File: src/rtl/bcd_pkg.sv
// Shared BCD types and constants for the binary-to-BCD converter and the display path.
package bcd_pkg;

   typedef logic [3:0]  bcd_digit_t;
   typedef logic [11:0] bcd3_t;

   localparam bcd3_t BCD_MAX     = 12'h999;
   localparam int    BCD_MAX_BIN = 999;

   typedef enum logic [1:0] {S_IDLE, S_CONVERT, S_LOAD} b2b_state_t;

endpackage

File: src/rtl/bcd_add3.sv
// Double-dabble digit correction: add 3 to a BCD digit that is 5 or more.
module bcd_add3
   import bcd_pkg::*;
(
   input  logic [3:0] d_i,
   output logic [3:0] d_o
);

   bcd_digit_t sum;

   always_comb begin
      sum = d_i + 4'd3;
      d_o = (d_i >= 4'd5) ? sum : d_i;
   end

endmodule

File: src/rtl/bin_to_bcd_seq.sv
// Iterative shift-add-3 binary-to-BCD converter; result held stable between conversions.
module bin_to_bcd_seq
   import bcd_pkg::*;
#(
   parameter int unsigned BIN_W = 10
) (
   input  logic             clk,
   input  logic             rst_n,
   input  logic             start,
   input  logic [BIN_W-1:0] bin,
   output logic             busy,
   output logic             done,
   output logic [11:0]      cdu,
   output logic             ovf
);

   localparam int unsigned CNT_W = $clog2(BIN_W + 1);

   b2b_state_t          state_q, state_d;
   logic [BIN_W-1:0]    shift_q, shift_d;
   logic [15:0]         scratch_q, scratch_d;
   logic [15:0]         adj;
   logic [CNT_W-1:0]    cnt_q, cnt_d;
   logic                ovf_pend_q, ovf_pend_d;
   logic                done_q, done_d;
   logic                ovf_q, ovf_d;
   bcd3_t               cdu_q, cdu_d;
   logic [16+BIN_W-1:0] shifted;

   // Four scratch digits so 1000..1023 never wrap during the shift.
   for (genvar i = 0; i < 4; i++) begin : g_add3
      bcd_add3 u_add3 (
         .d_i (scratch_q[4*i +: 4]),
         .d_o (adj[4*i +: 4])
      );
   end

   assign shifted = {adj, shift_q} << 1;

   always_comb begin
      state_d    = state_q;
      shift_d    = shift_q;
      scratch_d  = scratch_q;
      cnt_d      = cnt_q;
      ovf_pend_d = ovf_pend_q;
      done_d     = 1'b0;
      cdu_d      = cdu_q;
      ovf_d      = ovf_q;
      case (state_q)
         S_IDLE: begin
            if (start) begin
               shift_d    = bin;
               scratch_d  = '0;
               cnt_d      = CNT_W'(BIN_W);
               ovf_pend_d = (int'(bin) > BCD_MAX_BIN);
               state_d    = S_CONVERT;
            end
         end
         S_CONVERT: begin
            scratch_d = shifted[BIN_W +: 16];
            shift_d   = shifted[BIN_W-1:0];
            cnt_d     = cnt_q - CNT_W'(1);
            if (cnt_q == CNT_W'(1)) state_d = S_LOAD;
         end
         S_LOAD: begin
            cdu_d   = ovf_pend_q ? BCD_MAX : scratch_q[11:0];
            ovf_d   = ovf_pend_q;
            done_d  = 1'b1;
            state_d = S_IDLE;
         end
         default: state_d = S_IDLE;
      endcase
   end

   always_ff @(posedge clk or negedge rst_n) begin
      if (!rst_n) begin
         state_q    <= S_IDLE;
         shift_q    <= '0;
         scratch_q  <= '0;
         cnt_q      <= '0;
         ovf_pend_q <= 1'b0;
         done_q     <= 1'b0;
         cdu_q      <= '0;
         ovf_q      <= 1'b0;
      end else begin
         state_q    <= state_d;
         shift_q    <= shift_d;
         scratch_q  <= scratch_d;
         cnt_q      <= cnt_d;
         ovf_pend_q <= ovf_pend_d;
         done_q     <= done_d;
         cdu_q      <= cdu_d;
         ovf_q      <= ovf_d;
      end
   end

   assign busy = (state_q != S_IDLE);
   assign done = done_q;
   assign cdu  = cdu_q;
   assign ovf  = ovf_q;

endmodule

File: config.mk
export PLATFORM = ihp-sg13g2
export DESIGN_NAME = bin_to_bcd_seq
export DESIGN_NICKNAME = d
export VERILOG_FILES = /design/src/rtl/bcd_pkg.sv /design/src/rtl/bcd_add3.sv /design/src/rtl/bin_to_bcd_seq.sv
export SDC_FILE = /design/constraint.sdc
export NUM_CORES = 1
export LEC_CHECK = 0
export ABC_AREA = 1
export BUFFER_PORTS_ARGS = -buffer_cell sg13g2_buf_2
export CORE_MARGIN = 24
export CORE_UTILIZATION = 25
export CTS_BUF_LIST = sg13g2_buf_4
export DETAILED_ROUTE_END_ITERATION = 8
export GPL_TIMING_DRIVEN = 1
export PLACE_DENSITY_LB_ADDON = 0.12
export SLEW_MARGIN = 20
export SYNTH_ARGS = -nofsm -noshare
export SYNTH_HDL_FRONTEND = slang
export SYNTH_SLANG_ARGS = --single-unit
File: constraint.sdc
create_clock -name clk -period 1 [get_ports clk]
set_clock_uncertainty 0.15 [all_clocks]
set_input_delay 0.2 -clock clk [delete_from_list [all_inputs] [get_ports clk]]
set_output_delay 0.2 -clock clk [all_outputs]
set_load 0.05 [all_outputs]
# Yosys cells after proc, flatten, opt, wreduce, memory -nomap -nowiden
# Index checks and enable logic that the tools add are counted.
[word_totals] regBits=47 latchBits=0 mem_bits_rw=0 rom_bits=0 input_bits=13 out_inout_bits=15 wordCells=44 mem_count=0
[classes] n_addsub=5 n_mul=0 div_mod_pow=0 order_cmp=5 eq_ne=5 shift=0 mux=15 bitwise_logic=0 n_reduce_logical=6
[op_table] cell="$pmux W16 S2" count=1
[op_table] cell="$pmux W10 S2" count=1
[op_table] cell="$ge A4 B3 Y1 const B" count=4
[op_table] cell="$mux W16" count=1
[op_table] cell="$mux W4" count=4
[op_table] cell="$add A4 B2 Y4 const B" count=3
[op_table] cell="$mux W12" count=1
[op_table] cell="$gt A10 B10 Y1 const B" count=1
[op_table] cell="$mux W10" count=1
[op_table] cell="$pmux W4 S2" count=1
[op_table] cell="$reduce_and A2 Y1" count=3
[op_table] cell="$eq A4 B1 Y1 const B" count=1
[op_table] cell="$mux W2" count=2
[op_table] cell="$ne A2 B2 Y1 const B" count=2
[op_table] cell="$pmux W2 S2" count=1
[op_table] cell="$reduce_bool A2 Y1" count=2
[op_table] cell="$sub A4 B1 Y4 const B" count=1
[op_table] cell="$add A3 B2 Y3 const B" count=1
[op_table] cell="$mux W3" count=1
[op_table] cell="$eq A2 B1 Y1 const B" count=1
[op_table] cell="$eq A2 B2 Y1 const B" count=1
[op_table] cell="$logic_not A2 Y1" count=1
[op_table] cell="$mux W1" count=1

# Longest topological paths before layout
# Gate-level depths: netlist of the first run.
[logic_depth] ltp_word=3 ltp_mapped=9 depth_no_buf=9

# Cells and area by module
# From an unflattened synthesis of the first run, not the netlist that was laid out.
[unflattened] hier_cells=257 area_unflattened_um2=3893.5
[by_module_without_submodules] mod="bin_to_bcd_seq" n_inst=1 cells_each=215 area_each_um2=3490.7 seq_area_each_um2=2106.5
[by_module_without_submodules] mod="bcd_add3" n_inst=3 cells_each=14 area_each_um2=134.3 seq_area_each_um2=0.0

# Worst setup path after synthesis of the first run
# No wires, ideal clock.
[synth_timing] kind="register to register" from="reg state_q[1]" to="reg ovf_pend_q" setup_time_ps=122 t_arrival_ps=631 t_required_ps=728 setup_slack_ps=97 path_stages_with_launch=5 n_path_buf=0 synth_period_minus_slack_ps=903 cell_sequence="dfrbpq_1 -> inv_4 -> nand2_2 -> nor2_1 -> mux2_1"
[synth_between] elab_chain_cells=2
[synth_lines] item="from (decl)" line="bin_to_bcd_seq.sv:19" text="b2b_state_t state_q, state_d;"
[synth_lines] item="from (signal assigned)" line="bin_to_bcd_seq.sv:86" text="state_q <= state_d;"
[synth_lines] item="$logic_not A2 Y1" line="bin_to_bcd_seq.sv:49" text="case (state_q)"
[synth_lines] item="$reduce_and A2 Y1 (no source line)"
[synth_lines] item="to (signal assigned)" line="bin_to_bcd_seq.sv:90" text="ovf_pend_q <= ovf_pend_d;"
[synth_lines] item="to (decl)" line="bin_to_bcd_seq.sv:24" text="logic ovf_pend_q, ovf_pend_d;"
# No other way between the ends.
# A chain may end at the register's enable or synchronous reset.

# Final worst setup path of the first run
[layout_timing] from="reg state_q[0]" to="out busy"
[layout_between] elab_chain_cells=1
[layout_lines] item="$reduce_bool A2 Y1" line="bin_to_bcd_seq.sv:97" text="assign busy = (state_q != S_IDLE);"
[layout_lines] item="to (decl)" line="bin_to_bcd_seq.sv:11" text="output logic busy,"
# No other way between the ends.

==> impl_metrics.ini, run 1 <==
[power]
ir_drop_mv = 12.3
pwr-share-clk_pct = 10.9
power.net_switching_mw = 2.16
power-per-cell-area_mw_per_mm2 = 1560
cellLeakagePower_nw = 581
p_int_mw = 4.77
p_seq_share_pct = 53.1
pwr-share-comb_pct = 36.0
fin_total_pwr_mw = 6.93
sw_frac_of_total_pct = 31.1

[place]
number_of_buffers_added_on_ports = 27
detailedPlacementHpwl_um = 5110
globalplace.congestion = 0.495
place_worst_setup_slack_ps = -46.8

[clocking]
clock_latency_ps = 230
tritoncts = done
cts_max_level = 3
cts_root_buffer_type = buf_4
clock_tree_buffer_depth = 2
clkTransAtPathRegs_ps = 50
cts.sinks = 43
cts-buffers-inserted = 9

[worst_setup_path]
timing.critical_path.to_type = primary output
worstSetupStartpointType = flop
worst-endpoint-arrival_ps = 670
crit_family = flip-flops
critPathKind = reg2out
crit_fanout = 2
critical_path.slowest_cell = dfrbpq_2
cp_slowest_stage_delay_ps = 190
worst_ep_required_time_ps = 650
cp_num_buf_inv = 3
path_cells = inv_2, buf_2, nand2_2, buf_8

[outcome]
failed_checks = setup timing
run_status = finished with violations

[timing]
drv_fanout = 0
max_freq_mhz = 978
whs_ps = 35.8
slew_headroom_pct = 90.0
setup-violations-final = 4
fin_setup_tns_ps = -48.6
rsz0062_at_grt = true
worstMarginPinSlew_ps = 251
timing.final.hold_violations = 0
timing_max_transition_violations_final = 0
final.setup.worst_slack_ps = -22.3
finalCriticalPeriod_ps = 1020
final_min_period_over_clock_period_pct = 102

[logic_synthesis]
yosys_warnings = 1
synth_sequential_area_ratio_pct = 59.1
post_synth_inst_count = 218
synth-seq-cells = 43
synth_top_cell_area_share_pct = 59.1
yosys-top-cells-area = dfrbpq_1 (59%), nand2_1 (10%), o21ai_1 (7.1%), inv_1 (4.9%), a22oi_1 (4.3%)
synth_fp_nets = 231
netlist_area_sq_mm = 0.00356
synthMostInstantiatedCell = nand2_1
synth_flop_cell = dfrbpq_1
synthDistinctLibCells = 23
yosys-top-cells-count = nand2_1 (49), dfrbpq_1 (43), inv_1 (32), o21ai_1 (28), a22oi_1 (14)
mapped_avg_cell_area_sq_um = 16.3
synth_top_cell_by_area = dfrbpq_1

[die]
std_cell_rows = 30
dieHeight_um = 167
die-width_um = 167
tap_cells = 0
fp.coreArea_sq_mm = 0.0135
boundaryPins = 28
start_util_pct = 26.4
area_of_the_die_sq_mm = 0.0280

[layout]
fillers = 927
final_layout_size_suffix_gt1_share_pct = 25.7
layout-area-overhead-vs-synth_pct = 24.4
insertedDiodeCount = 0
nets = 306

[routing]
routed-via-count = 1635
wl_metal3_um = 3710
routed.top_layer = Metal4
wl_metal4_um = 5
metal2_length_um = 3060
drtPass1Iterations = 4
initialDrtViolationCount = 58
wl_per_cell_um = 22.9
avgViaCountPerCell = 5.52
route.detailed.drc = 0
detail-route-antenna-nets = 0
drt-total-wl_um = 6780

[worst_hold_path]
min-delay-path-class = in2reg

[global_routing]
antenna_found_initial = 0
globalRouteOverflowTotal = 0
total_routing_usage_gr_pct = 3.52
grt_start_max_net_pins = 9
grt_pass1_vias = 1844
grt_first_pass_wirelength_um = 11000

[flow_run]
drv_cap = 0
## cell type report
cell class / count / area, sq um / share of cell area (%)
inverter: 36 / 218 / 4.91
clock inverter: 5 / 27.2 / 0.614
timing repair buffer: 71 / 737 / 16.6
multi-input combinational: 132 / 1210 / 27.3
clock buffer: 9 / 131 / 2.95
sequential: 43 / 2110 / 47.6
## tightest hold or removal path: cells and delay by family
kind,cells,cell delay [ps]
buf+inv,1,60
compound gates,1,50
simple gates,1,40
## metal layers
layer   vias to the layer above  GRT usage, %
Metal1                      894             -
Metal2                      739          6.89
Metal3                        2          7.11
Metal4                        0             0
Metal5                        -             0
## stage by stage
stage,cells,instance area [sq um],utilization (%)
2_1_floorplan,218,3560,-
3_5_place_dp,274,4070,30.2
4_1_cts,296,4330,32.1
6_report,296,4430,32.8
5_1_grt,296,4430,32.8
3_3_place_gp,274,4070,30.2
## cells in the final DEF, fill, tap and decap left out
cell type | Yosys | layout
nand2_1 | 49 | 45
dfrbpq_1 | 43 | 42
buf_2 | 5 | 34
inv_1 | 32 | 33
o21ai_1 | 28 | 28
buf_1 | 1 | 24
a22oi_1 | 14 | 14
buf_4 | 1 | 14
nand3_1 | 8 | 8
nand2_2 | 3 | 7
buf_8 | 0 | 7
inv_2 | 3 | 6
a21oi_1 | 6 | 6
nor2_2 | 3 | 4
nor2_1 | 5 | 4
nand3b_1 | 4 | 4
nor3_1 | 3 | 3
xnor2_1 | 3 | 3
inv_4 | 1 | 2
nand2b_1 | 2 | 2
nor4_2 | 0 | 1
and2_1 | 1 | 1
a221oi_1 | 1 | 1
mux2_1 | 1 | 1
dlygate4sd3_1 | 0 | 1
dfrbpq_2 | 0 | 1
## power groups by stage
| stage | Clock, mW | Sequential (mW) | Combinational (mW) |
|---|---|---|---|
| detailed placement | 0 | 3.71 | 2.32 |
| global placement | 0 | 3.73 | 2.33 |
| floorplan | 0 | 4.05 | 1.17 |
| global route | 0.861 | 3.75 | 2.82 |
| CTS | 0.781 | 3.68 | 2.42 |
| finish | 0.754 | 3.68 | 2.50 |
## cells by family (layout without fill, tap and decap cells)
family / after synthesis / after routing / synth area share (%)
compound gates: 49 / 49 / 13.3
xor+xnor: 3 / 3 / 1.22
buf+inv: 43 / 121 / 7.69
flops: 43 / 43 / 59.1
mux: 1 / 1 / 0.509
simple gates: 79 / 79 / 18.1
## what timing repair did
item	CTS	global route
setup endpoints to repair	20	42
setup buffers	7	0
cloned	0	0
gates resized for setup	10	15
endpoints found under the hold margin	1	0
pin swaps	0	4
hold buffers	1	0
## flip-flops by register name, indices dropped and copies added, names as in the netlist
register	count
cdu	12
scratch_q	12
shift_q	10
cnt_q	4
state_q	2
done	1
ovf	1
ovf_pend_q	1
## final timing paths
path | startpoint | endpoint | slack, ps | cells after the start
worst min register to register | ovf | ovf | 140 | 2
max in group asynchronous | rst_n | state_q[1] | 400 | 2
worst max-delay path | state_q[0] | busy | -20 | 4
worst max register to register | state_q[0] | cdu[9] | -20 | 6
min in group asynchronous | rst_n | cnt_q[1] | 80 | 2
worst min-delay path | bin[9] | shift_q[9] | 40 | 3
(Power assumes the default switching activity.)
==> run 2, diff against run 1 <==
Settings changed: HOLD_SLACK_MARGIN from default to 0.08, SKIP_LAST_GASP from default to 1.
==> run 2 against run 1 <==
Compared with the run above:
- combinational power hardly changed
- register-to-register slack barely moved
- the flow still finishes with violations (setup timing)
- first-iteration DRC count fell by 14%
- die area stayed put
- flip-flop and latch count unchanged
==> impl_metrics.ini, run 2 (same netlist as run 1, synthesis figures left out) <==
[clocking]
clock_tree_buffer_depth = 2
cts-buffers-inserted = 9
clock_latency_ps = 230
cts_max_level = 3
cts_root_buffer_type = buf_4
tritoncts = done
clkTransAtPathRegs_ps = 50
cts.sinks = 43

[global_routing]
grt_start_max_net_pins = 9
grt_first_pass_wirelength_um = 11200
total_routing_usage_gr_pct = 3.56
grt_pass1_vias = 1877
antenna_found_initial = 0
globalRouteOverflowTotal = 0

[die]
boundaryPins = 28
tap_cells = 0
area_of_the_die_sq_mm = 0.0280
std_cell_rows = 30
fp.coreArea_sq_mm = 0.0135
start_util_pct = 26.4
dieHeight_um = 167
die-width_um = 167

[layout]
final_core_util_pct = 34.0
final_layout_size_suffix_gt1_share_pct = 24.8
design_area_sq_mm = 0.00460
layout-area-overhead-vs-synth_pct = 29.0
most_frequent_cells_in_the_layout = nand2_1 (45), dfrbpq_1 (42), buf_2 (34), inv_1 (33), o21ai_1 (28)
mostFrequentLayoutCell = nand2_1
insertedDiodeCount = 0
nets = 316
final-instance-count-excl-fill = 306

[timing]
worstMarginPinSlew_ps = 253
whs_ps = 107
final_min_period_over_clock_period_pct = 102
timing.final.hold_violations = 0
final.setup.worst_slack_ps = -22.2
rsz0062_at_grt = true
max_freq_mhz = 978
slew_headroom_pct = 89.9
finalCriticalPeriod_ps = 1020
timing_max_transition_violations_final = 0
setup-violations-final = 4
fin_setup_tns_ps = -50.4
drv_fanout = 0

[outcome]
run_status = finished with violations
failed_checks = setup timing

[routing]
drt-total-wl_um = 6820
initialDrtViolationCount = 50
avgViaCountPerCell = 5.40
wl_metal3_um = 3680
routed-via-count = 1653
detail-route-antenna-nets = 0
wl_per_cell_um = 22.3
wl_metal4_um = 15
metal2_length_um = 3120
route.detailed.drc = 0
drtPass1Iterations = 4

[place]
dpl_cell_area_sq_mm = 0.00407
globalplace.congestion = 0.495
place_worst_setup_slack_ps = -46.8
number_of_buffers_added_on_ports = 27
detailedPlacementHpwl_um = 5110
dp.cells = 274

[power]
power-per-cell-area_mw_per_mm2 = 1510
cellLeakagePower_nw = 575
fin_total_pwr_mw = 6.96
ir_drop_mv = 12.3

[worst_setup_path]
timing.critical_path.to_type = primary output
critPathKind = reg2out
worst_ep_required_time_ps = 650
worst-endpoint-arrival_ps = 670
crit_fanout = 2
worstSetupStartpointType = flop

[flow_run]
drv_cap = 0

[worst_hold_path]
min-delay-path-class = in2reg
-- run 2: critical path, cell delays in order (launching register included) --
cell,delay [ps]
dfrbpq_2,190
inv_2,30
buf_2,70
nand2_2,50
buf_8,90
-- run 2: final cells by class --
cell class / count / area [sq um]
fillers: 915 / 8900
flip-flops and latches: 43 / 2110
multi-input cells: 132 / 1210
repair buffers: 81 / 900
inverters: 36 / 218
clock buffers: 9 / 131
clock inverters: 5 / 27.2
-- run 2: worst paths after layout --
check | start | endpoint | slack, ps | cells after the start
worst min-delay path | bin[5] | ovf_pend_q | 110 | 4
max in group asynchronous | rst_n | state_q[1] | 40 | 3
worst max register to register | state_q[0] | cdu[9] | -20 | 6
worst max-delay path | state_q[0] | busy | -20 | 4
min in group asynchronous | rst_n | cnt_q[1] | 440 | 3
worst min register to register | ovf | ovf | 140 | 2
-- run 2: power breakdown --
part	switching, mW	total, mW	internal [mW]
registers	0.277	3.68	3.41
logic	1.48	2.52	1.04
clock network	0.407	0.754	0.346
total	2.16	6.96	4.80
-- run 2: metal layers --
layer | up-vias | GRT usage (%) | part of all wire (%)
Metal5 | - | 0 | 0
Metal4 | 0 | 0 | 0.22
Metal3 | 4 | 7.09 | 54
Metal2 | 735 | 7.08 | 46
Metal1 | 914 | - | -
-- run 2: what timing repair did --
| action | CTS | global route |
|---|---|---|
| resized for setup | 7 | 18 |
| hold buffers | 11 | 0 |
| endpoints found under the setup margin | 20 | 40 |
| endpoints found under the hold margin | 14 | 0 |
| pin swaps | 0 | 4 |
| setup buffers | 7 | 0 |
